This design was run with modified .lib files in place of the original ASAP7 PDK's. Gate delays, capacitances and power were changed (see the excerpt below), so these are not the results of the original ASAP7. The PDK's .lef, .gds and wire RC files are unchanged.

--- src/rtl/uart_si_pkg.sv ---
// rtl/uart_si_pkg.sv - shared constants and types for the UART simple-interface feeder
//
// Purpose: register map, control/status bit positions, feeder state enum and
//          a helper that packs the control-register write word.
// Ports:   none (package)
package uart_si_pkg;

  // Simple-interface register map of the UART slave
  localparam logic [3:0] UART_CR    = 4'h0;
  localparam logic [3:0] UART_TX_RX = 4'h4;
  localparam logic [3:0] UART_DR    = 4'h8;

  // Control register write fields
  localparam int CR_TR_EN     = 0;
  localparam int CR_REC_EN    = 1;
  localparam int CR_TX_LVL_LO = 4;
  localparam int CR_RX_LVL_LO = 6;

  // Status bits returned on rd when reading the control/status address
  localparam int ST_TX_FULL = 2;
  localparam int ST_RX_FULL = 3;

  typedef enum logic [2:0] {
    CFG_DR,
    CFG_CR,
    IDLE,
    POLL,
    GAP,
    PUSH
  } feeder_state_e;

  function automatic logic [31:0] cr_word(input logic       tr_en,
                                          input logic       rec_en,
                                          input logic [1:0] tx_lvl,
                                          input logic [1:0] rx_lvl);
    logic [31:0] w;
    w = 32'h0;
    w[CR_TR_EN]                      = tr_en;
    w[CR_REC_EN]                     = rec_en;
    w[CR_TX_LVL_LO+1:CR_TX_LVL_LO]   = tx_lvl;
    w[CR_RX_LVL_LO+1:CR_RX_LVL_LO]   = rx_lvl;
    return w;
  endfunction

endpackage

--- src/rtl/si_gap_timer.sv ---
// rtl/si_gap_timer.sv - down-counter that spaces status polls while the TX FIFO is full
//
// Purpose: after a load pulse, done stays low for GAP-1 further cycles so the
//          caller spends exactly GAP cycles in its wait state.
// Ports:   clk, rstn  - clock, asynchronous active-low reset
//          load       - restart the gap (pulse on the edge entering the wait)
//          done       - high on the last cycle of the gap
module si_gap_timer #(
  parameter int GAP = 4
) (
  input  logic clk,
  input  logic rstn,
  input  logic load,
  output logic done
);

  localparam int W  = (GAP > 1) ? $clog2(GAP) : 1;
  localparam int LV = (GAP > 0) ? GAP - 1 : 0;
  localparam logic [W-1:0] LOAD_VAL = LV[W-1:0];

  logic [W-1:0] cnt;

  always_ff @(posedge clk or negedge rstn) begin
    if (!rstn) begin
      cnt <= '0;
    end else if (load) begin
      cnt <= LOAD_VAL;
    end else if (cnt != '0) begin
      cnt <= cnt - 1'b1;
    end
  end

  assign done = (cnt == '0);

endmodule

--- src/rtl/uart_si_feeder.sv ---
// rtl/uart_si_feeder.sv - simple-interface master that configures the UART and feeds its TX FIFO
//
// Purpose: programs divider (0x8) and control (0x0) after reset or cfg_load,
//          then writes stream bytes to 0x4, polling tx_full so the FIFO never overflows.
// Ports:   clk, rstn                     - clock, asynchronous active-low reset
//          cfg_div/tr_en/rec_en/tx_lvl/rx_lvl, cfg_load - configuration values and rerun pulse
//          s_valid, s_data, s_ready      - byte stream in
//          busy, tx_cnt                  - status
//          addr, re, we, wd, rd          - simple-interface bus to the UART slave
module uart_si_feeder
  import uart_si_pkg::*;
#(
  parameter int POLL_GAP = 4,
  parameter int CNT_W    = 16
) (
  input  logic             clk,
  input  logic             rstn,
  input  logic [15:0]      cfg_div,
  input  logic             cfg_tr_en,
  input  logic             cfg_rec_en,
  input  logic [1:0]       cfg_tx_lvl,
  input  logic [1:0]       cfg_rx_lvl,
  input  logic             cfg_load,
  input  logic             s_valid,
  input  logic [7:0]       s_data,
  output logic             s_ready,
  output logic             busy,
  output logic [CNT_W-1:0] tx_cnt,
  output logic [3:0]       addr,
  output logic             re,
  output logic             we,
  output logic [31:0]      wd,
  input  logic [31:0]      rd
);

  feeder_state_e state, nxt;
  logic          pend;
  logic          gap_load, gap_done;
  logic          tx_full;
  logic [3:0]    nxt_addr;
  logic          nxt_re, nxt_we;
  logic [31:0]   nxt_wd;
  logic          unused_rd;

  assign tx_full   = rd[ST_TX_FULL];
  assign unused_rd = ^{rd[31:ST_TX_FULL+1], rd[ST_TX_FULL-1:0]};

  si_gap_timer #(.GAP(POLL_GAP)) u_gap (
    .clk  (clk),
    .rstn (rstn),
    .load (gap_load),
    .done (gap_done)
  );

  // Next-state and handshake
  always_comb begin
    nxt     = state;
    s_ready = 1'b0;
    case (state)
      // Reset leaves we low in CFG_DR; the first edge issues the divider write
      // and only a cycle that actually carried it moves on.
      CFG_DR: nxt = we ? CFG_CR : CFG_DR;
      CFG_CR: nxt = IDLE;
      IDLE: begin
        if (pend || cfg_load) nxt = CFG_DR;
        else if (s_valid)     nxt = POLL;
      end
      POLL: begin
        if (!tx_full) begin
          if (s_valid) begin
            s_ready = 1'b1;
            nxt     = PUSH;
          end else begin
            nxt = IDLE;
          end
        end else begin
          nxt = (POLL_GAP == 0) ? POLL : GAP;
        end
      end
      GAP:     if (gap_done) nxt = POLL;
      PUSH:    nxt = IDLE;
      default: nxt = CFG_DR;
    endcase
  end

  assign gap_load = (nxt == GAP) && (state != GAP);

  // Bus values for the state about to be entered; registered below so they
  // are stable for the whole state.
  always_comb begin
    nxt_addr = UART_CR;
    nxt_re   = 1'b0;
    nxt_we   = 1'b0;
    nxt_wd   = 32'h0;
    case (nxt)
      CFG_DR: begin
        nxt_addr = UART_DR;
        nxt_we   = 1'b1;
        nxt_wd   = {16'h0, cfg_div};
      end
      CFG_CR: begin
        nxt_addr = UART_CR;
        nxt_we   = 1'b1;
        nxt_wd   = cr_word(cfg_tr_en, cfg_rec_en, cfg_tx_lvl, cfg_rx_lvl);
      end
      POLL: begin
        nxt_addr = UART_CR;
        nxt_re   = 1'b1;
      end
      PUSH: begin
        // wd doubles as the latch for the accepted byte
        nxt_addr = UART_TX_RX;
        nxt_we   = 1'b1;
        nxt_wd   = {24'h0, s_data};
      end
      default: ;
    endcase
  end

  always_ff @(posedge clk or negedge rstn) begin
    if (!rstn) begin
      state  <= CFG_DR;
      addr   <= 4'h0;
      re     <= 1'b0;
      we     <= 1'b0;
      wd     <= 32'h0;
      pend   <= 1'b0;
      tx_cnt <= '0;
    end else begin
      state <= nxt;
      addr  <= nxt_addr;
      re    <= nxt_re;
      we    <= nxt_we;
      wd    <= nxt_wd;
      if (state == IDLE && nxt == CFG_DR) pend <= 1'b0;
      else if (cfg_load && state != IDLE) pend <= 1'b1;
      if (state == PUSH) tx_cnt <= tx_cnt + CNT_W'(1);
    end
  end

  assign busy = (state == CFG_DR) || (state == CFG_CR) || (state == PUSH) ||
                (((state == POLL) || (state == GAP)) && s_valid);

endmodule

--- config.mk ---
export PLATFORM = asap7
export DESIGN_NAME = uart_si_feeder
export DESIGN_NICKNAME = d
export VERILOG_FILES = /design/src/rtl/uart_si_pkg.sv /design/src/rtl/si_gap_timer.sv /design/src/rtl/uart_si_feeder.sv
export SDC_FILE = /design/constraint.sdc
export NUM_CORES = 1
export LEC_CHECK = 0
export ABC_CLOCK_PERIOD_IN_PS = 570
export CAP_MARGIN = 20
export CORE_MARGIN = 2.5
export CORE_UTILIZATION = 57
export CORNER = TC
export CTS_CLUSTER_SIZE = 28
export DETAILED_ROUTE_END_ITERATION = 8
export DONT_BUFFER_PORTS = 1
export GPL_TIMING_DRIVEN = 0
export PLACE_DENSITY = 0.75
export SYNTH_ARGS = -nofsm -noshare
export SYNTH_HDL_FRONTEND = slang
export SYNTH_SLANG_ARGS = --single-unit
export TC_NLDM_LIB_FILES = /design/modified/asap7sc7p5t_AO_RVT_TT_nldm_211120.lib /design/modified/asap7sc7p5t_INVBUF_RVT_TT_nldm_220122.lib /design/modified/asap7sc7p5t_OA_RVT_TT_nldm_211120.lib /design/modified/asap7sc7p5t_SIMPLE_RVT_TT_nldm_211120.lib /design/modified/asap7sc7p5t_SEQ_RVT_TT_nldm_220123.lib
--- constraint.sdc ---
# times in ps, capacitances in fF
create_clock -name clk -period 570 [get_ports clk]
set_clock_uncertainty 5 [all_clocks]
set_input_delay 85.5 -clock clk [delete_from_list [all_inputs] [get_ports clk]]
set_output_delay 85.5 -clock clk [all_outputs]
set_load 0.5 [all_outputs]
--- asap7_excerpts/config.mk ---
# Some lines of asap7/config.mk
# The design's config.mk overrides what is set with ?=.
export DONT_USE_CELLS          = *x1p*_ASAP7* *xp*_ASAP7*
export DONT_USE_CELLS          += SDF* ICG*
export IO_PLACER_H             ?= M4
export IO_PLACER_V             ?= M5
export MIN_ROUTING_LAYER       ?= M2
export MIN_CLK_ROUTING_LAYER   ?= M4
export MAX_ROUTING_LAYER       ?= M7
--- asap7_excerpts/tech.lef ---
# Some lines of asap7/lef/asap7_tech_1x_201209.lef
LAYER M1
  TYPE ROUTING ;
  DIRECTION VERTICAL ;
  PITCH 0.036 ;
  WIDTH 0.018 ;
END M1
LAYER M2
  TYPE ROUTING ;
  DIRECTION HORIZONTAL ;
  WIDTH 0.018 ;
  PITCH 0.045 0.036 ;
END M2
LAYER M3
  TYPE ROUTING ;
  DIRECTION VERTICAL ;
  PITCH 0.036 ;
  WIDTH 0.018 ;
END M3
LAYER M4
  TYPE ROUTING ;
  DIRECTION HORIZONTAL ;
  PITCH 0.048 ;
  WIDTH 0.024 ;
END M4
LAYER M5
  TYPE ROUTING ;
  DIRECTION VERTICAL ;
  PITCH 0.048 ;
  WIDTH 0.024 ;
END M5
LAYER M6
  TYPE ROUTING ;
  DIRECTION HORIZONTAL ;
  PITCH 0.064 ;
  WIDTH 0.032 ;
END M6
LAYER M7
  TYPE ROUTING ;
  DIRECTION VERTICAL ;
  PITCH 0.064 ;
  WIDTH 0.032 ;
  TYPE ROUTING ;
  DIRECTION VERTICAL ;
END M7
# Some lines of asap7/lef/asap7sc7p5t_28_R_1x_220121a.lef
SITE asap7sc7p5t
  CLASS CORE ;
  SIZE 0.054 BY 0.270 ;
END asap7sc7p5t
--- asap7_excerpts/setRC.tcl ---
# Some lines of asap7/setRC.tcl
# kohm/um and fF/um, for estimates until the routed wires are extracted.
set_layer_rc -layer M2 -resistance 4.62311E-02 -capacitance 1.84542E-01
set_layer_rc -layer M3 -resistance 3.63251E-02 -capacitance 1.53955E-01
set_layer_rc -layer M4 -resistance 2.03083E-02 -capacitance 1.89434E-01
set_layer_rc -layer M5 -resistance 1.93005E-02 -capacitance 1.71593E-01
set_layer_rc -layer M6 -resistance 1.18619E-02 -capacitance 1.76146E-01
set_layer_rc -layer M7 -resistance 1.25311E-02 -capacitance 1.47030E-01
set_wire_rc -signal -resistance 3.23151E-02 -capacitance 1.73323E-01
set_wire_rc -clock -resistance 5.13971E-02 -capacitance 1.44549E-01
--- asap7_excerpts/modified/cells.lib ---
/* modified .lib: these are not the original PDK's values */
/* An excerpt, not the whole library; the values are the modified ones that the flow read. Cells:
   for some kinds of gate, the type with the most instances after synthesis of run 1. Some cells of
   the worst setup path after layout of run 1 are included. Some of that path's arcs have their
   delay table, with only the index points near the path's slews and loads. Further tables are
   examples, with their first few index points only. Units and nominal conditions, the same in each
   file, are given once. Everything else is left out. */
/* /design/modified/asap7sc7p5t_AO_RVT_TT_nldm_211120.lib (modified) */
library (asap7sc7p5t_AO_RVT_TT_nldm_211120) {
  delay_model : table_lookup;
  capacitive_load_unit (1,ff);
  leakage_power_unit : "1pW";
  time_unit : "1ps";
  voltage_unit : "1V";
  nom_voltage : 0.7;
  lu_table_template (delay_template_7x7_x1) {
    variable_1 : input_net_transition;
    variable_2 : total_output_net_capacitance;
  }
  cell (AO222x2_ASAP7_75t_R) {
    area : 0.17496;
    leakage_power () {
      value : 285.088;
    }
    pin (Y) {
      direction : output;
      function : "(A1 * A2) + (B1 * B2) + (C1 * C2)";
      timing () {
        related_pin : "A1";
        timing_sense : positive_unate;
        timing_type : combinational;
        cell_rise (delay_template_7x7_x1) {
          index_1 ("5, 10, 20");
          index_2 ("1.44, 2.88");
          values ( \
            "41.9805, 48.5817", \
            "44.3569, 50.9523", \
            "49.5891, 56.1706" \
          );
        }
      }
    }
    pin (A1) {
      direction : input;
      capacitance : 0.471245;
    }
    pin (A2) {
      direction : input;
      capacitance : 0.442613;
    }
    pin (B1) {
      direction : input;
      capacitance : 0.468182;
    }
    pin (B2) {
      direction : input;
      capacitance : 0.42918;
    }
    pin (C1) {
      direction : input;
      capacitance : 0.506664;
    }
    pin (C2) {
      direction : input;
      capacitance : 0.469377;
    }
  }
}
/* /design/modified/asap7sc7p5t_INVBUF_RVT_TT_nldm_220122.lib (modified) */
library (asap7sc7p5t_INVBUF_RVT_TT_nldm_211120) {
  lu_table_template (delay_template_7x7_x1) {
    variable_1 : input_net_transition;
    variable_2 : total_output_net_capacitance;
  }
  power_lut_template (power_template_7x7_x1) {
    variable_1 : input_transition_time;
    variable_2 : total_output_net_capacitance;
  }
  cell (BUFx2_ASAP7_75t_R) {
    area : 0.0729;
    leakage_power () {
      value : 139.155;
    }
    pin (Y) {
      direction : output;
      function : "A";
      timing () {
        related_pin : "A";
        timing_sense : positive_unate;
        timing_type : combinational;
        cell_rise (delay_template_7x7_x1) {
          index_1 ("10, 20");
          index_2 ("2.88, 5.76, 11.52, 23.04");
          values ( \
            "25.1123, 32.0704, 45.0739, 70.8716", \
            "28.8319, 35.6347, 48.6351, 74.4861" \
          );
        }
      }
      internal_power () {
        related_pin : "A";
        rise_power (power_template_7x7_x1) {
          index_1 ("5, 10, 20");
          index_2 ("1.44, 2.88");
          values ( \
            "0.246786, 0.258588", \
            "0.24161, 0.252432", \
            "0.230837, 0.237745" \
          );
        }
      }
    }
    pin (A) {
      direction : input;
      capacitance : 0.475508;
    }
  }
  cell (INVx1_ASAP7_75t_R) {
    area : 0.04374;
    leakage_power () {
      value : 77.2498;
    }
    pin (Y) {
      direction : output;
      function : "!A";
      timing () {
        related_pin : "A";
        timing_sense : negative_unate;
        timing_type : combinational;
        cell_rise (delay_template_7x7_x1) {
          index_1 ("40, 80, 160");
          index_2 ("1.44, 2.88, 5.76");
          values ( \
            "34.5667, 47.1543, 66.7364", \
            "46.9659, 64.697, 90.7137", \
            "63.9688, 88.6119, 124.867" \
          );
        }
      }
      internal_power () {
        related_pin : "A";
        rise_power (power_template_7x7_x1) {
          index_1 ("5, 10");
          index_2 ("0.72, 1.44");
          values ( \
            "0.173854, 0.178403", \
            "0.166219, 0.17051" \
          );
        }
      }
    }
    pin (A) {
      direction : input;
      capacitance : 0.588932;
    }
  }
}
/* /design/modified/asap7sc7p5t_OA_RVT_TT_nldm_211120.lib (modified) */
library (asap7sc7p5t_OA_RVT_TT_nldm_211120) {
  lu_table_template (delay_template_7x7_x1) {
    variable_1 : input_net_transition;
    variable_2 : total_output_net_capacitance;
  }
  cell (OAI21x1_ASAP7_75t_R) {
    area : 0.11664;
    leakage_power () {
      value : 175.106;
    }
    pin (Y) {
      direction : output;
      function : "(!A1 * !A2) + (!B)";
      timing () {
        related_pin : "A1";
        timing_sense : negative_unate;
        timing_type : combinational;
        cell_rise (delay_template_7x7_x1) {
          index_1 ("5, 10, 20");
          index_2 ("0.72, 1.44, 2.88");
          values ( \
            "13.741, 17.5313, 25.0535", \
            "15.7586, 19.5869, 27.1566", \
            "19.9436, 23.9706, 31.5666" \
          );
        }
      }
    }
    pin (A1) {
      direction : input;
      capacitance : 0.94554;
    }
    pin (A2) {
      direction : input;
      capacitance : 0.809622;
    }
    pin (B) {
      direction : input;
      capacitance : 1.06309;
    }
  }
}
/* /design/modified/asap7sc7p5t_SIMPLE_RVT_TT_nldm_211120.lib (modified) */
library (asap7sc7p5t_SIMPLE_RVT_TT_nldm_211120) {
  lu_table_template (delay_template_7x7_x1) {
    variable_1 : input_net_transition;
    variable_2 : total_output_net_capacitance;
  }
  cell (AND2x2_ASAP7_75t_R) {
    area : 0.08748;
    leakage_power () {
      value : 179.743;
    }
    pin (Y) {
      direction : output;
      function : "(A * B)";
    }
    pin (A) {
      direction : input;
      capacitance : 0.44466;
    }
    pin (B) {
      direction : input;
      capacitance : 0.484216;
    }
  }
  cell (AND3x1_ASAP7_75t_R) {
    area : 0.08748;
    pin (Y) {
      direction : output;
      function : "(A * B * C)";
      timing () {
        related_pin : "A";
        timing_sense : positive_unate;
        timing_type : combinational;
        cell_rise (delay_template_7x7_x1) {
          index_1 ("80, 160");
          index_2 ("2.88, 5.76");
          values ( \
            "63.3055, 79.2422", \
            "75.8748, 91.7297" \
          );
        }
      }
      timing () {
        related_pin : "C";
        timing_sense : positive_unate;
        timing_type : combinational;
        cell_rise (delay_template_7x7_x1) {
          index_1 ("40, 80");
          index_2 ("0.72, 1.44");
          values ( \
            "38.1978, 43.2456", \
            "44.0645, 49.2182" \
          );
        }
      }
    }
    pin (A) {
      direction : input;
      capacitance : 0.542575;
    }
    pin (B) {
      direction : input;
      capacitance : 0.508774;
    }
    pin (C) {
      direction : input;
      capacitance : 0.508107;
    }
  }
  cell (NAND2x1_ASAP7_75t_R) {
    area : 0.08748;
    leakage_power () {
      value : 85.7614;
    }
    pin (Y) {
      direction : output;
      function : "(!A) + (!B)";
      timing () {
        related_pin : "A";
        timing_sense : negative_unate;
        timing_type : combinational;
        cell_rise (delay_template_7x7_x1) {
          index_1 ("5, 10");
          index_2 ("0.72, 1.44, 2.88");
          values ( \
            "14.8393, 19.0781, 27.3456", \
            "17.2923, 21.6702, 29.9102" \
          );
        }
      }
    }
    pin (A) {
      direction : input;
      capacitance : 0.970379;
    }
    pin (B) {
      direction : input;
      capacitance : 0.970524;
    }
  }
  cell (NOR2x1_ASAP7_75t_R) {
    area : 0.08748;
    leakage_power () {
      value : 131.3;
    }
    pin (Y) {
      direction : output;
      function : "(!A * !B)";
      timing () {
        related_pin : "A";
        timing_sense : negative_unate;
        timing_type : combinational;
        cell_rise (delay_template_7x7_x1) {
          index_1 ("5, 10");
          index_2 ("0.72, 1.44, 2.88");
          values ( \
            "13.2945, 17.3134, 25.2307", \
            "15.4483, 19.4989, 27.4574" \
          );
        }
      }
    }
    pin (A) {
      direction : input;
      capacitance : 1.06144;
    }
    pin (B) {
      direction : input;
      capacitance : 1.07821;
    }
  }
  cell (OR3x1_ASAP7_75t_R) {
    area : 0.08748;
    leakage_power () {
      value : 171.889;
    }
    pin (Y) {
      direction : output;
      function : "(A) + (B) + (C)";
      timing () {
        related_pin : "A";
        timing_sense : positive_unate;
        timing_type : combinational;
        cell_rise (delay_template_7x7_x1) {
          index_1 ("5, 10, 20");
          index_2 ("0.72, 1.44, 2.88");
          values ( \
            "19.1588, 23.5656, 31.9402", \
            "21.5718, 25.9703, 34.3581", \
            "25.7118, 30.1209, 38.518" \
          );
        }
      }
    }
    pin (A) {
      direction : input;
      capacitance : 0.532358;
    }
    pin (B) {
      direction : input;
      capacitance : 0.497756;
    }
    pin (C) {
      direction : input;
      capacitance : 0.498013;
    }
  }
  cell (TIEHIx1_ASAP7_75t_R) {
    area : 0.04374;
    leakage_power () {
      value : 1.0785;
    }
    pin (H) {
      direction : output;
      function : "1";
    }
  }
  cell (XNOR2x2_ASAP7_75t_R) {
    area : 0.16038;
    leakage_power () {
      value : 380.825;
    }
    pin (Y) {
      direction : output;
      function : "(A * B) + (!A * !B)";
      timing () {
        related_pin : "A";
        timing_sense : positive_unate;
        timing_type : combinational;
        when : "B";
        cell_rise (delay_template_7x7_x1) {
          index_1 ("5, 10, 20");
          index_2 ("1.44, 2.88");
          values ( \
            "29.2708, 34.2107", \
            "30.8141, 35.7533", \
            "33.8191, 38.7419" \
          );
        }
      }
    }
    pin (A) {
      direction : input;
      capacitance : 0.855936;
    }
    pin (B) {
      direction : input;
      capacitance : 0.827506;
    }
  }
}
/* /design/modified/asap7sc7p5t_SEQ_RVT_TT_nldm_220123.lib (modified) */
library (asap7sc7p5t_SEQ_RVT_TT_nldm_220123) {
  lu_table_template (delay_template_7x7) {
    variable_1 : input_net_transition;
    variable_2 : total_output_net_capacitance;
  }
  power_lut_template (passive_power_template_7x1) {
    variable_1 : input_transition_time;
  }
  cell (DFFASRHQNx1_ASAP7_75t_R) {
    area : 0.37908;
    leakage_power () {
      value : 242.386;
    }
    pin (QN) {
      direction : output;
      function : "IQN";
      timing () {
        related_pin : "CLK";
        timing_sense : non_unate;
        timing_type : rising_edge;
        cell_fall (delay_template_7x7) {
          index_1 ("40, 80, 160");
          index_2 ("1.44, 2.88, 5.76");
          values ( \
            "101.945, 115.401, 135.286", \
            "114.108, 127.568, 147.458", \
            "130.718, 144.159, 164.049" \
          );
        }
      }
    }
    pin (CLK) {
      direction : input;
      capacitance : 0.490673;
      internal_power () {
        when : "(!D * !RESETN * !SETN * !QN)";
        rise_power (passive_power_template_7x1) {
          index_1 ("5, 10");
          values ( \
            "0.253663, 0.250903" \
          );
        }
      }
    }
    pin (D) {
      direction : input;
      capacitance : 0.59538;
    }
    pin (RESETN) {
      direction : input;
      capacitance : 0.784177;
    }
    pin (SETN) {
      direction : input;
      capacitance : 1.14422;
    }
    ff (IQN,IQNN) {
      clear : "!SETN";
      clocked_on : "CLK";
      next_state : "!D";
      preset : "!RESETN";
    }
  }
}
Results with the modified .lib:
### Cells and area after synthesis of run 1, for the excerpt's cell types

Cells by type
* INVx1: count 44, total area 1.925 sq um
* DFFASRHQNx1: count 42, total area 15.921 sq um
* BUFx2: count 25, total area 1.822 sq um
* AND2x2: count 12, total area 1.050 sq um
* XNOR2x2: count 9, total area 1.443 sq um
* NOR2x1: count 7, total area 0.612 sq um
* AO222x2: count 6, total area 1.050 sq um
* OR3x1: count 6, total area 0.525 sq um
* OAI21x1: count 4, total area 0.467 sq um
* AND3x1: count 3, total area 0.262 sq um
* NAND2x1: count 1, total area 0.087 sq um
* TIEHIx1: count 1, total area 0.044 sq um
* other types (14): count 34, total area 3.660 sq um
* total: count 194, total area 28.868 sq um

### Worst setup path after layout of run 1, arc by arc

Extracted parasitics: loads include the wires, and delays are computed at the effective capacitance, not at the whole load.

* path kind: register -> output
* launch clock arrival: 62.6 ps

Arcs
* DFFASRHQNx1: pins CLK->QN, edges rise->fall, wire delay to the input 0.0 ps, input slew 46.6 ps, fanout 7, load capacitance 4.55 fF, cell delay 128.6 ps, arrival at the output 191.3 ps
* INVx1: pins A->Y, edges fall->rise, wire delay to the input 0.6 ps, input slew 76.2 ps, fanout 6, load capacitance 3.65 fF, cell delay 69.7 ps, arrival at the output 261.6 ps
* AND3x1: pins A->Y, edges rise->rise, wire delay to the input 0.2 ps, input slew 84.5 ps, fanout 6, load capacitance 3.49 fF, cell delay 67.3 ps, arrival at the output 329.1 ps
* AND3x1: pins C->Y, edges rise->rise, wire delay to the input 0.3 ps, input slew 50.4 ps, fanout 1, load capacitance 0.50 fF, cell delay 38.2 ps, arrival at the output 367.5 ps
* BUFx2: pins A->Y, edges rise->rise, wire delay to the input 0.0 ps, input slew 15.0 ps, fanout 10, load capacitance 6.08 fF, cell delay 34.1 ps, arrival at the output 401.6 ps

* arrival time: 403.0 ps
* required time: 479.5 ps
* path slack: 76.5 ps

Results with the modified .lib:
==> qor.yml, run 1 <==
cts_tree: "built"
tns_ps: 0
track_usage_pct: 5.17
drv_slew: 0
viasPerCell: 5.75
syn_to_final_growth_pct: 20.0
max_slew_margin_pct: 33.1
core-area_um2: 47.7
clockBufferDepth: 2
crit_buf_inv: 2
dieArea_um2: 147
htreeDepth: 2
ctsResizeCount: 0
grt_pass1_vias: 1701
initial_core_util_pct: 60.5
crit_family: "flip-flops"
syn-instance-count: 194
hold_path_end: "wd[2]"
final.min_clock_period_ps: 493
hold_violations: 0
cts_root_buf: "BUFx2"
drive_gt1_share_pct: 29.4
path_max_fanout: 10
max_stage_delay_ps: 129
cts_hold_buf: 1
ios: 122
reg2reg_setup_slack_ps: 113
wirelength_um: 636
finalSetupViolations: 0
drv_cap: 0
wire_per_inst_um: 1.99
antenna_cells: 0
die_w_um: 12.1
hold_ws_ps: 12.1
row_count: 25
postRouteAntennaNets: 0
avgSynthCellArea_um2: 0.149
status: "complete, no violations"
multiInputGateArea_um2: 9.05
fmaxAchievable_ghz: 2.03
cp-end-kind: "primary output"
cts.sinks: 42
nFillCells: 265
cts.clk_slew.worst_paths_ps: 49
r2r_cells: 5
synth.yosys.seq_area_share_pct: 55.2
gr-total-overflow: 0
drt_iter0_drc: 65
drcViolationCount: 0
period_share_pct: 86.6
crit_required_ps: 480
drtPass1Iterations: 4
yosys_warnings: 1
vdd_drop_max_mv: 2.04
port_buffers: 0
ys_types: 26
path_common_cell: "AND3x1"
arrival_ps: 403
netlist_area_um2: 28.9
crit_type: "reg -> out"
cp-start-kind: "register"
worst-slew-pin-transition_ps: 214
synth_seq_cells: 42
gp_congestion: 0.532
hold_class: "in -> reg"
slowest_stage: "DFFASRHQNx1"
grt_pass1_wl_um: 943
r2r-start: "state[1]"
clkLatencyLatePin_ps: 64
p_per_area_mw_per_mm2: 8520
cp_cell_sequence: "INVx1 > AND3x1 > AND3x1 > BUFx2"
post-cts-setup-buffer-count: 0
vias: 1835
rsz0062_at_grt: "no"
numCtsBuffers: 5
die_y_um: 12.1
seq_area_um2: 15.9
reg2reg_to: "tx_cnt[15]"
leakage_nw: 26.9
grt_max_degree: 43
nets: 334
hpwl_um: 537
hp-start: "cfg_div[2]"
hold_depth: 1
## worst reg2reg max path, stage by stage (launching register included)
cell and delay (ps):
DFFASRHQNx1 123, INVx2 52, OR3x2 78, OR3x2 71
OR5x1 81, XNOR2x1 21
## Yosys cell counts
library cell	number	area, µm²
INVx2	1	0.0583
XNOR2x1	3	0.525
DFFASRHQNx1	42	15.9
AO222x2	6	1.05
OR4x1	2	0.204
AO32x1	4	0.467
NOR2x1	7	0.612
AO22x1	2	0.262
INVx1	44	1.92
OR4x2	1	0.117
AND5x1	1	0.117
OR5x1	3	0.350
OAI21x1	4	0.467
TIEHIx1	1	0.0437
OR3x2	2	0.204
AND2x2	12	1.05
BUFx2	25	1.82
OR2x2	3	0.262
NAND2x1	1	0.0875
XNOR2x2	9	1.44
AND3x1	3	0.262
OA21x2	3	0.306
AO21x1	5	0.437
AND4x1	3	0.306
OR3x1	6	0.525
TIELOx1	1	0.0437
## where the power goes
part	internal [W]	leakage (nW)	switching, W
Clock	0.0000479	1.58	0.0000312
Sequential	0.0000963	5.48	0.0000113
Combinational	0.0000598	19.9	0.0000483
Total	0.000204	26.9	0.0000909
## placed cells by master (no fill, tap or decap)
cell         Yosys  routed
TIELOx1          1      18
OR4x1            2       2
NAND2x1          1       1
AND5x1           1       1
OR2x2            3       3
AO32x1           4       4
DFFASRHQNx1     42      42
OR3x2            2       2
BUFx2           25      39
NOR2x1           7       7
XNOR2x1          3       3
AO21x1           5       5
INVx1           44      44
BUFx16f          0       2
AND3x1           3       3
AND2x2          12      12
AND4x1           3       3
TIEHIx1          1      42
OR4x2            1       1
OR3x1            6       6
OR5x1            3       3
OA21x2           3       3
AO222x2          6       6
XNOR2x2          9       9
INVx5            0       1
OAI21x1          4       4
AO22x1           2       2
INVx2            1       1
## through the flow
step	total power, W	std cells	cell area [µm²]	setup slack, ps	utilization [%]
2_1_floorplan	0.000203	252	31.4	147	-
3_3_place_gp	0.000214	302	32.9	125	68.8
3_5_place_dp	0.000217	302	32.9	124	68.8
4_1_cts	0.000296	311	34.0	79.0	71.3
5_1_grt	0.000307	319	34.6	57.6	72.5
6_report	0.000295	319	34.6	76.5	72.5
## sequential cells by signal, summed over array words and instances (netlist names)
| name | cells |
|---|---|
| re | 1 |
| we | 1 |
| u_gap.cnt | 2 |
| pend | 1 |
| addr | 2 |
| tx_cnt | 16 |
| wd | 16 |
| state | 3 |
## worst max-delay path by stage
stage / startpoint / end / slack (ps) / cells past startpoint
after global routing: state[0] / s_ready / 58 / 4
after floorplan: state[0] / tx_cnt[7] / 147 / 5
final: state[0] / s_ready / 77 / 4
after CTS: state[0] / s_ready / 79 / 4
after detailed placement: state[1] / tx_cnt[15] / 124 / 5
after global placement: state[1] / tx_cnt[15] / 125 / 5
## layer usage
metal	part of all wire [%]	wire, µm	up-vias	global-route usage, %
M4	15	98	54	4.11
M6	0	0	0	0
M2	31	198	955	9.46
M3	42	269	145	8.77
M1	-	-	681	-
M7	0	0	-	0
M5	11	69	0	3.48
## logic make-up (layout without fill, tap and decap cells)
logic type / after synthesis / after routing / share of synthesized area, %
simple gates: 44 / 44 / 14.2
flops: 42 / 42 / 55.2
buf+inv: 70 / 87 / 13.2
other cells: 2 / 60 / 0.303
xor+xnor: 12 / 12 / 6.82
compound gates: 24 / 24 / 10.4
## cell type report
type | instances | share of cell area, %
flip-flops and latches | 42 | 46.0
multi-input cells | 80 | 26.1
tie cells | 60 | 7.58
inverters | 45 | 5.73
plain buffers | 25 | 5.26
well taps | 50 | 4.21
clock buffers | 7 | 2.91
repair buffers | 9 | 1.89
clock inverters | 1 | 0.295
Note: power is estimated with default switching activity, not from simulation.
==> inputs of run 2 (changes only) <==
--- a/config.mk
+++ b/config.mk
@@ -10,11 +10,12 @@
 export CORE_MARGIN = 2.5
 export CORE_UTILIZATION = 57
 export CORNER = TC
-export CTS_CLUSTER_SIZE = 28
+export CTS_CLUSTER_SIZE = 10
 export DETAILED_ROUTE_END_ITERATION = 8
 export DONT_BUFFER_PORTS = 1
 export GPL_TIMING_DRIVEN = 0
 export PLACE_DENSITY = 0.75
+export REMOVE_ABC_BUFFERS = 1
 export SYNTH_ARGS = -nofsm -noshare
 export SYNTH_HDL_FRONTEND = slang
 export SYNTH_SLANG_ARGS = --single-unit
Results with the modified .lib:
==> run 2 against run 1 <==
Compared with the run above:
- worst hold slack got worse by 5.1 ps
- maximum frequency decreased by 0.33%
- worst setup slack got worse by 1.6 ps
- routed wire length decreased by 1.1%
- register-to-register slack got worse by 27 ps
- largest cell class unchanged
==> qor.yml, run 2 (synthesis results as in run 1) <==
status: "complete, no violations"  # unchanged
worst-slew-pin-transition_ps: 213  # was 214 ps
wirelength_um: 629  # was 636 µm
drt_iter0_drc: 87  # was 65
hold_violations: 0  # unchanged
final_cell_mix: "44 x INVx1, 42 x DFFASRHQNx1, 42 x TIEHIx1"  # unchanged
vdd_drop_max_mv: 1.96  # was 2.04 mV
crit_required_ps: 480  # about the same
path_max_fanout: 10  # unchanged
ctsResizeCount: 0  # unchanged
cts_hold_buf: 1  # unchanged
syn_to_final_growth_pct: 11.3  # was 20.0%
vias: 1728  # was 1835
hpwl_um: 522  # was 537 µm
wire_per_inst_um: 2.18  # was 1.99 µm
crit_type: "reg -> out"  # unchanged
hold_class: "in -> reg"  # unchanged
period_share_pct: 86.9  # was 86.6%
numCtsBuffers: 5  # unchanged
die_y_um: 12.1  # unchanged
p_per_area_mw_per_mm2: 8350  # was 8520 mW/mm²
tns_ps: 0  # unchanged
drv_slew: 0  # unchanged
arrival_ps: 405  # was 403 ps
port_buffers: 0  # unchanged
die_w_um: 12.1  # unchanged
gr-total-overflow: 0  # unchanged
largestRegisters: "tx_cnt x16, wd x16, state x3"  # unchanged
rsz0062_at_grt: "no"  # unchanged
row_count: 25  # unchanged
finalSetupViolations: 0  # unchanged
dieArea_um2: 147  # unchanged
track_usage_pct: 5.08  # was 5.17%
dr_wl_m3_um: 252  # was 269 µm
viasPerCell: 6.00  # was 5.75
clkLatencyLatePin_ps: 63  # was 64 ps
post-cts-setup-buffer-count: 0  # unchanged
cp-start-kind: "register"  # unchanged
cts_tree: "built"  # unchanged
hold_ws_ps: 7.05  # was 12.1 ps
drtPass1Iterations: 2  # was 4
layout_commonest_cell: "INVx1"  # unchanged
cts.sinks: 42  # unchanged
core-area_um2: 47.7  # unchanged
wl_m4_um: 92  # was 98 µm
final.min_clock_period_ps: 495  # was 493 ps
dp_slack_ps: 98.0  # was 124 ps
cp-end-kind: "primary output"  # unchanged
htreeDepth: 2  # unchanged
grt_pass1_wl_um: 924  # was 943 µm
ios: 122  # unchanged
cts.clk_slew.worst_paths_ps: 45  # was 49 ps
initial_core_util_pct: 60.5  # unchanged
antenna_cells: 0  # unchanged
postRouteAntennaNets: 0  # unchanged
power.total_w: 0.000268  # was 0.000295 W
max_slew_margin_pct: 33.4  # was 33.1%
drive_gt1_share_pct: 20.2  # was 29.4%
gp_congestion: 0.534  # was 0.532
grt_max_degree: 43  # unchanged
drcViolationCount: 0  # unchanged
grt_pass1_vias: 1640  # was 1701
drv_cap: 0  # unchanged
m2_length_um: 199  # was 198 µm
leakage_nw: 22.9  # was 26.9 nW
nets: 303  # was 334
nFillCells: 255  # was 265
fmaxAchievable_ghz: 2.02  # was 2.03 GHz
clockBufferDepth: 2  # unchanged
cts_root_buf: "BUFx2"  # unchanged
layout_setup_ws_ps: 74.9  # was 76.5 ps
-- run 2: cell count changes in the layout (fill, tap and decap cells not counted) --
cell / previous run / this run
INVx4: 0 / 1
BUFx16f: 2 / 1
INVx5: 1 / 0
BUFx2: 39 / 8
BUFx4: 0 / 1
-- run 2: layout make-up --
| type | count | area [µm²] | area share [%] |
|---|---|---|---|
| Clock buffer | 7 | 0.787 | 2.45 |
| Multi-Input combinational cell | 80 | 9.05 | 28.2 |
| Timing Repair Buffer | 3 | 0.219 | 0.681 |
| Inverter | 45 | 1.98 | 6.17 |
| Tie cell | 60 | 2.62 | 8.17 |
| Tap cell | 50 | 1.46 | 4.54 |
| Clock inverter | 1 | 0.0875 | 0.272 |
| Sequential cell | 42 | 15.9 | 49.5 |
-- run 2: report_power, final --
group	internal, W	total, W	switching, W
Clock	0.0000351	0.0000644	0.0000293
Combinational	0.0000499	0.0000950	0.0000451
Sequential	0.0000963	0.000109	0.0000126
-- run 2: layer usage --
metal  share of wire, %  up-vias  track usage [%]
M5                   14        0             4.28
M1                    -      617                -
M3                   40      142             8.38
M4                   15       55             3.79
M2                   32      914             9.07
M7                    0        -                0
M6                    0        0                0
-- run 2: critical path: stages (launching register included) --
cell and delay (ps):
DFFASRHQNx1 130, INVx1 72, AND3x1 68, AND3x1 70
-- run 2: final timing paths --
check                             from         to  slack, ps  cells after the start
max                           state[0]    s_ready         75                      3
max in group asynchronous         rstn         we        476                      1
min in group asynchronous         rstn     wd[15]         29                      1
min reg2reg                  tx_cnt[1]  tx_cnt[2]        100                      2
min                        cfg_div[13]     wd[13]          7                      1
max reg2reg                   state[0]      wd[1]         86                      5
-- run 2: through the flow --
step / std cells / util, % / cell area (µm²)
finish: 288 / 67.3 / 32.1
global route: 288 / 67.3 / 32.1
CTS: 286 / 67.0 / 32.0
detailed placement: 277 / 65.0 / 31.0
global placement: 277 / 65.0 / 31.0
floorplan: 227 / - / 29.6
==> inputs of run 3 (changes only) <==
--- a/config.mk
+++ b/config.mk
@@ -8,13 +8,12 @@
 export ABC_CLOCK_PERIOD_IN_PS = 570
 export CAP_MARGIN = 20
 export CORE_MARGIN = 2.5
-export CORE_UTILIZATION = 57
+export CORE_UTILIZATION = 30
 export CORNER = TC
 export CTS_CLUSTER_SIZE = 10
 export DETAILED_ROUTE_END_ITERATION = 8
 export DONT_BUFFER_PORTS = 1
 export GPL_TIMING_DRIVEN = 0
-export PLACE_DENSITY = 0.75
 export REMOVE_ABC_BUFFERS = 1
 export SYNTH_ARGS = -nofsm -noshare
 export SYNTH_HDL_FRONTEND = slang
Results with the modified .lib:
==> run 3 against run 2 <==
Compared with the run above:
- routed wire length rose by 6.8%
- worst hold slack improved by 5.3 ps
- global-route usage down 1.5 points
- critical endpoint unchanged
- non-clock buffer count shrank 2
- sequential share of layout area decreased by 0.20 points
- die area rose by 49%
- final area is 0.41% higher
- total power decreased by 6.0%
- critical path type unchanged
- core utilization decreased by 32 points
==> qor.yml, run 3 (synthesis results as in run 1) <==
dr_wl_m3_um: 251  # was 252 µm
cts.clk_slew.worst_paths_ps: 41  # was 45 ps
p_int_w: 0.000168  # was 0.000181 W
path_common_cell: "AND3x1"  # unchanged
drcViolationCount: 0  # unchanged
hpwl_um: 551  # was 522 µm
finalNonFillerCells: 305  # was 288
antenna_cells: 0  # unchanged
slowest_stage: "DFFASRHQNx1"  # unchanged
max_slew_margin_pct: 33.0  # was 33.4%
reg2reg_setup_slack_ps: 76  # was 86 ps
cp-end-kind: "primary output"  # unchanged
track_usage_pct: 3.59  # was 5.08%
syn_to_final_growth_pct: 11.8  # was 11.3%
m2_length_um: 223  # was 199 µm
switching_share_pct: 33.5  # was 32.4%
use_m4_pct: 2.97  # was 3.79%
drtPass1Iterations: 4  # was 2
largestRegisters: "tx_cnt x16, wd x16, state x3"  # unchanged
dieArea_um2: 219  # was 147 µm²
final_cell_mix: "44 x INVx1, 42 x DFFASRHQNx1, 42 x TIEHIx1"  # unchanged
arrival_ps: 409  # was 405 ps
worst-slew-pin-transition_ps: 214  # was 213 ps
drive_gt1_share_pct: 19.1  # was 20.2%
nets: 301  # was 303
viasPerCell: 5.75  # was 6.00
p_sw_w: 0.0000846  # was 0.0000870 W
core-area_um2: 91.9  # was 47.7 µm²
initial_core_util_pct: 31.4  # was 60.5%
fmaxAchievable_ghz: 2.00  # was 2.02 GHz
hold_path_end: "wd[15]"  # was wd[13]
drv_cap: 0  # unchanged
period_share_pct: 87.6  # was 86.9%
reg2reg_to: "wd[7]"  # was wd[1]
drv_slew: 0  # unchanged
clkLatencyLatePin_ps: 60  # was 63 ps
row_count: 35  # was 25
ctsResizeCount: 0  # unchanged
tns_ps: 0  # unchanged
hold_ws_ps: 12.3  # was 7.05 ps
power_frac_seq_pct: 43.2  # was 40.6%
hold_violations: 0  # unchanged
crit_family: "simple AND/OR/NAND/NOR gates"  # unchanged
final.min_clock_period_ps: 499  # was 495 ps
crit_buf_inv: 1  # unchanged
hp-start: "cfg_div[15]"  # was cfg_div[13]
crit_required_ps: 480  # about the same
wirelength_um: 672  # was 629 µm
cts.sinks: 42  # unchanged
hold_depth: 1  # unchanged
cp-start-kind: "register"  # unchanged
htreeDepth: 2  # unchanged
drt_iter0_drc: 26  # was 87
vdd_drop_max_mv: 1.71  # was 1.96 mV
grt_max_degree: 43  # unchanged
pwr-share-clk_pct: 18.9  # was 24.0%
p_per_area_mw_per_mm2: 7820  # was 8350 mW/mm²
r2r-start: "state[0]"  # unchanged
grt_pass1_vias: 1635  # was 1640
layout_setup_ws_ps: 70.5  # was 74.9 ps
gr-total-overflow: 0  # unchanged
grt.busiest_layer: "M2"  # unchanged
leakage_nw: 22.2  # was 22.9 nW
cp_cell_sequence: "INVx1 > AND3x1 > AND3x1"  # unchanged
gp_congestion: 0.506  # was 0.534
grt_pass1_wl_um: 967  # was 924 µm
wl_m4_um: 109  # was 92 µm
status: "complete, no violations"  # unchanged
port_buffers: 0  # unchanged
die_w_um: 14.8  # was 12.1 µm
dp_slack_ps: 77.8  # was 98.0 ps
layout_commonest_cell: "INVx1"  # unchanged
vias: 1753  # was 1728
clockBufferDepth: 2  # unchanged
finalSetupViolations: 0  # unchanged
postRouteAntennaNets: 0  # unchanged
use_m3_pct: 5.96  # was 8.38%
die_y_um: 14.8  # was 12.1 µm
crit_type: "reg -> out"  # unchanged
cts_root_buf: "BUFx2"  # unchanged
max_stage_delay_ps: 129  # was 130 ps
r2r_cells: 5  # unchanged
cts_tree: "built"  # unchanged
ios: 122  # unchanged
wire_per_inst_um: 2.20  # was 2.18 µm
rsz0062_at_grt: "no"  # unchanged
hold_class: "in -> reg"  # unchanged
path_max_fanout: 10  # unchanged
grt_use_m2_pct: 6.69  # was 9.07%
placed_cells: 297  # was 277
p_comb_share_pct: 37.9  # was 35.4%
numCtsBuffers: 5  # unchanged
[run 3: worst max path at each step]
stage	slack, ps	depth (start not counted)	to	startpoint
global route	44	3	s_ready	state[0]
finish	71	3	s_ready	state[0]
CTS	69	3	s_ready	state[0]
floorplan	146	5	wd[0]	state[1]
global placement	77	5	wd[7]	state[0]
detailed placement	78	5	wd[7]	state[0]
[run 3: worst register-to-register path: stages (launching register included)]
cell         delay (ps)
DFFASRHQNx1         127
INVx1                69
AND3x1               54
INVx1                24
AND4x1              102
AO222x2              88
[run 3: repair_timing]
action                    CTS  global route
setup buffers               0             0
hold buffers                1             0
hold endpoints to repair   42             0
[run 3: power groups by stage]
| stage | Combinational [W] | Sequential (W) | Clock, W |
|---|---|---|---|
| floorplan | 0.0000820 | 0.000110 | 0 |
| global placement | 0.0000958 | 0.000111 | 0 |
| detailed placement | 0.0000964 | 0.000112 | 0 |
| CTS | 0.0000986 | 0.000109 | 0.0000493 |
| global route | 0.000104 | 0.000111 | 0.0000522 |
| finish | 0.0000957 | 0.000109 | 0.0000477 |
[run 3: final cells by class]
type,instances,area [µm²]
Fill cell,470,59.6
Sequential cell,42,15.9
Timing Repair Buffer,1,0.0729
Clock buffer,7,0.569
Tap cell,70,2.04
Multi-Input combinational cell,80,9.05
Tie cell,60,2.62
Inverter,45,1.98
[run 3: routing by layer]
metal,up-vias,part of all wire (%)
M4,52,16
M3,144,37
M6,0,0
M5,0,13
M1,613,-
M2,944,33
M7,-,0
[run 3: stage by stage]
| stage | total power, W | area [µm²] | utilization, % |
|---|---|---|---|
| after floorplan | 0.000192 | 29.6 | - |
| after global placement | 0.000207 | 31.6 | 34.4 |
| after detailed placement | 0.000208 | 31.6 | 34.4 |
| after CTS | 0.000257 | 32.3 | 35.1 |
| after global routing | 0.000266 | 32.3 | 35.1 |
| final | 0.000252 | 32.3 | 35.1 |
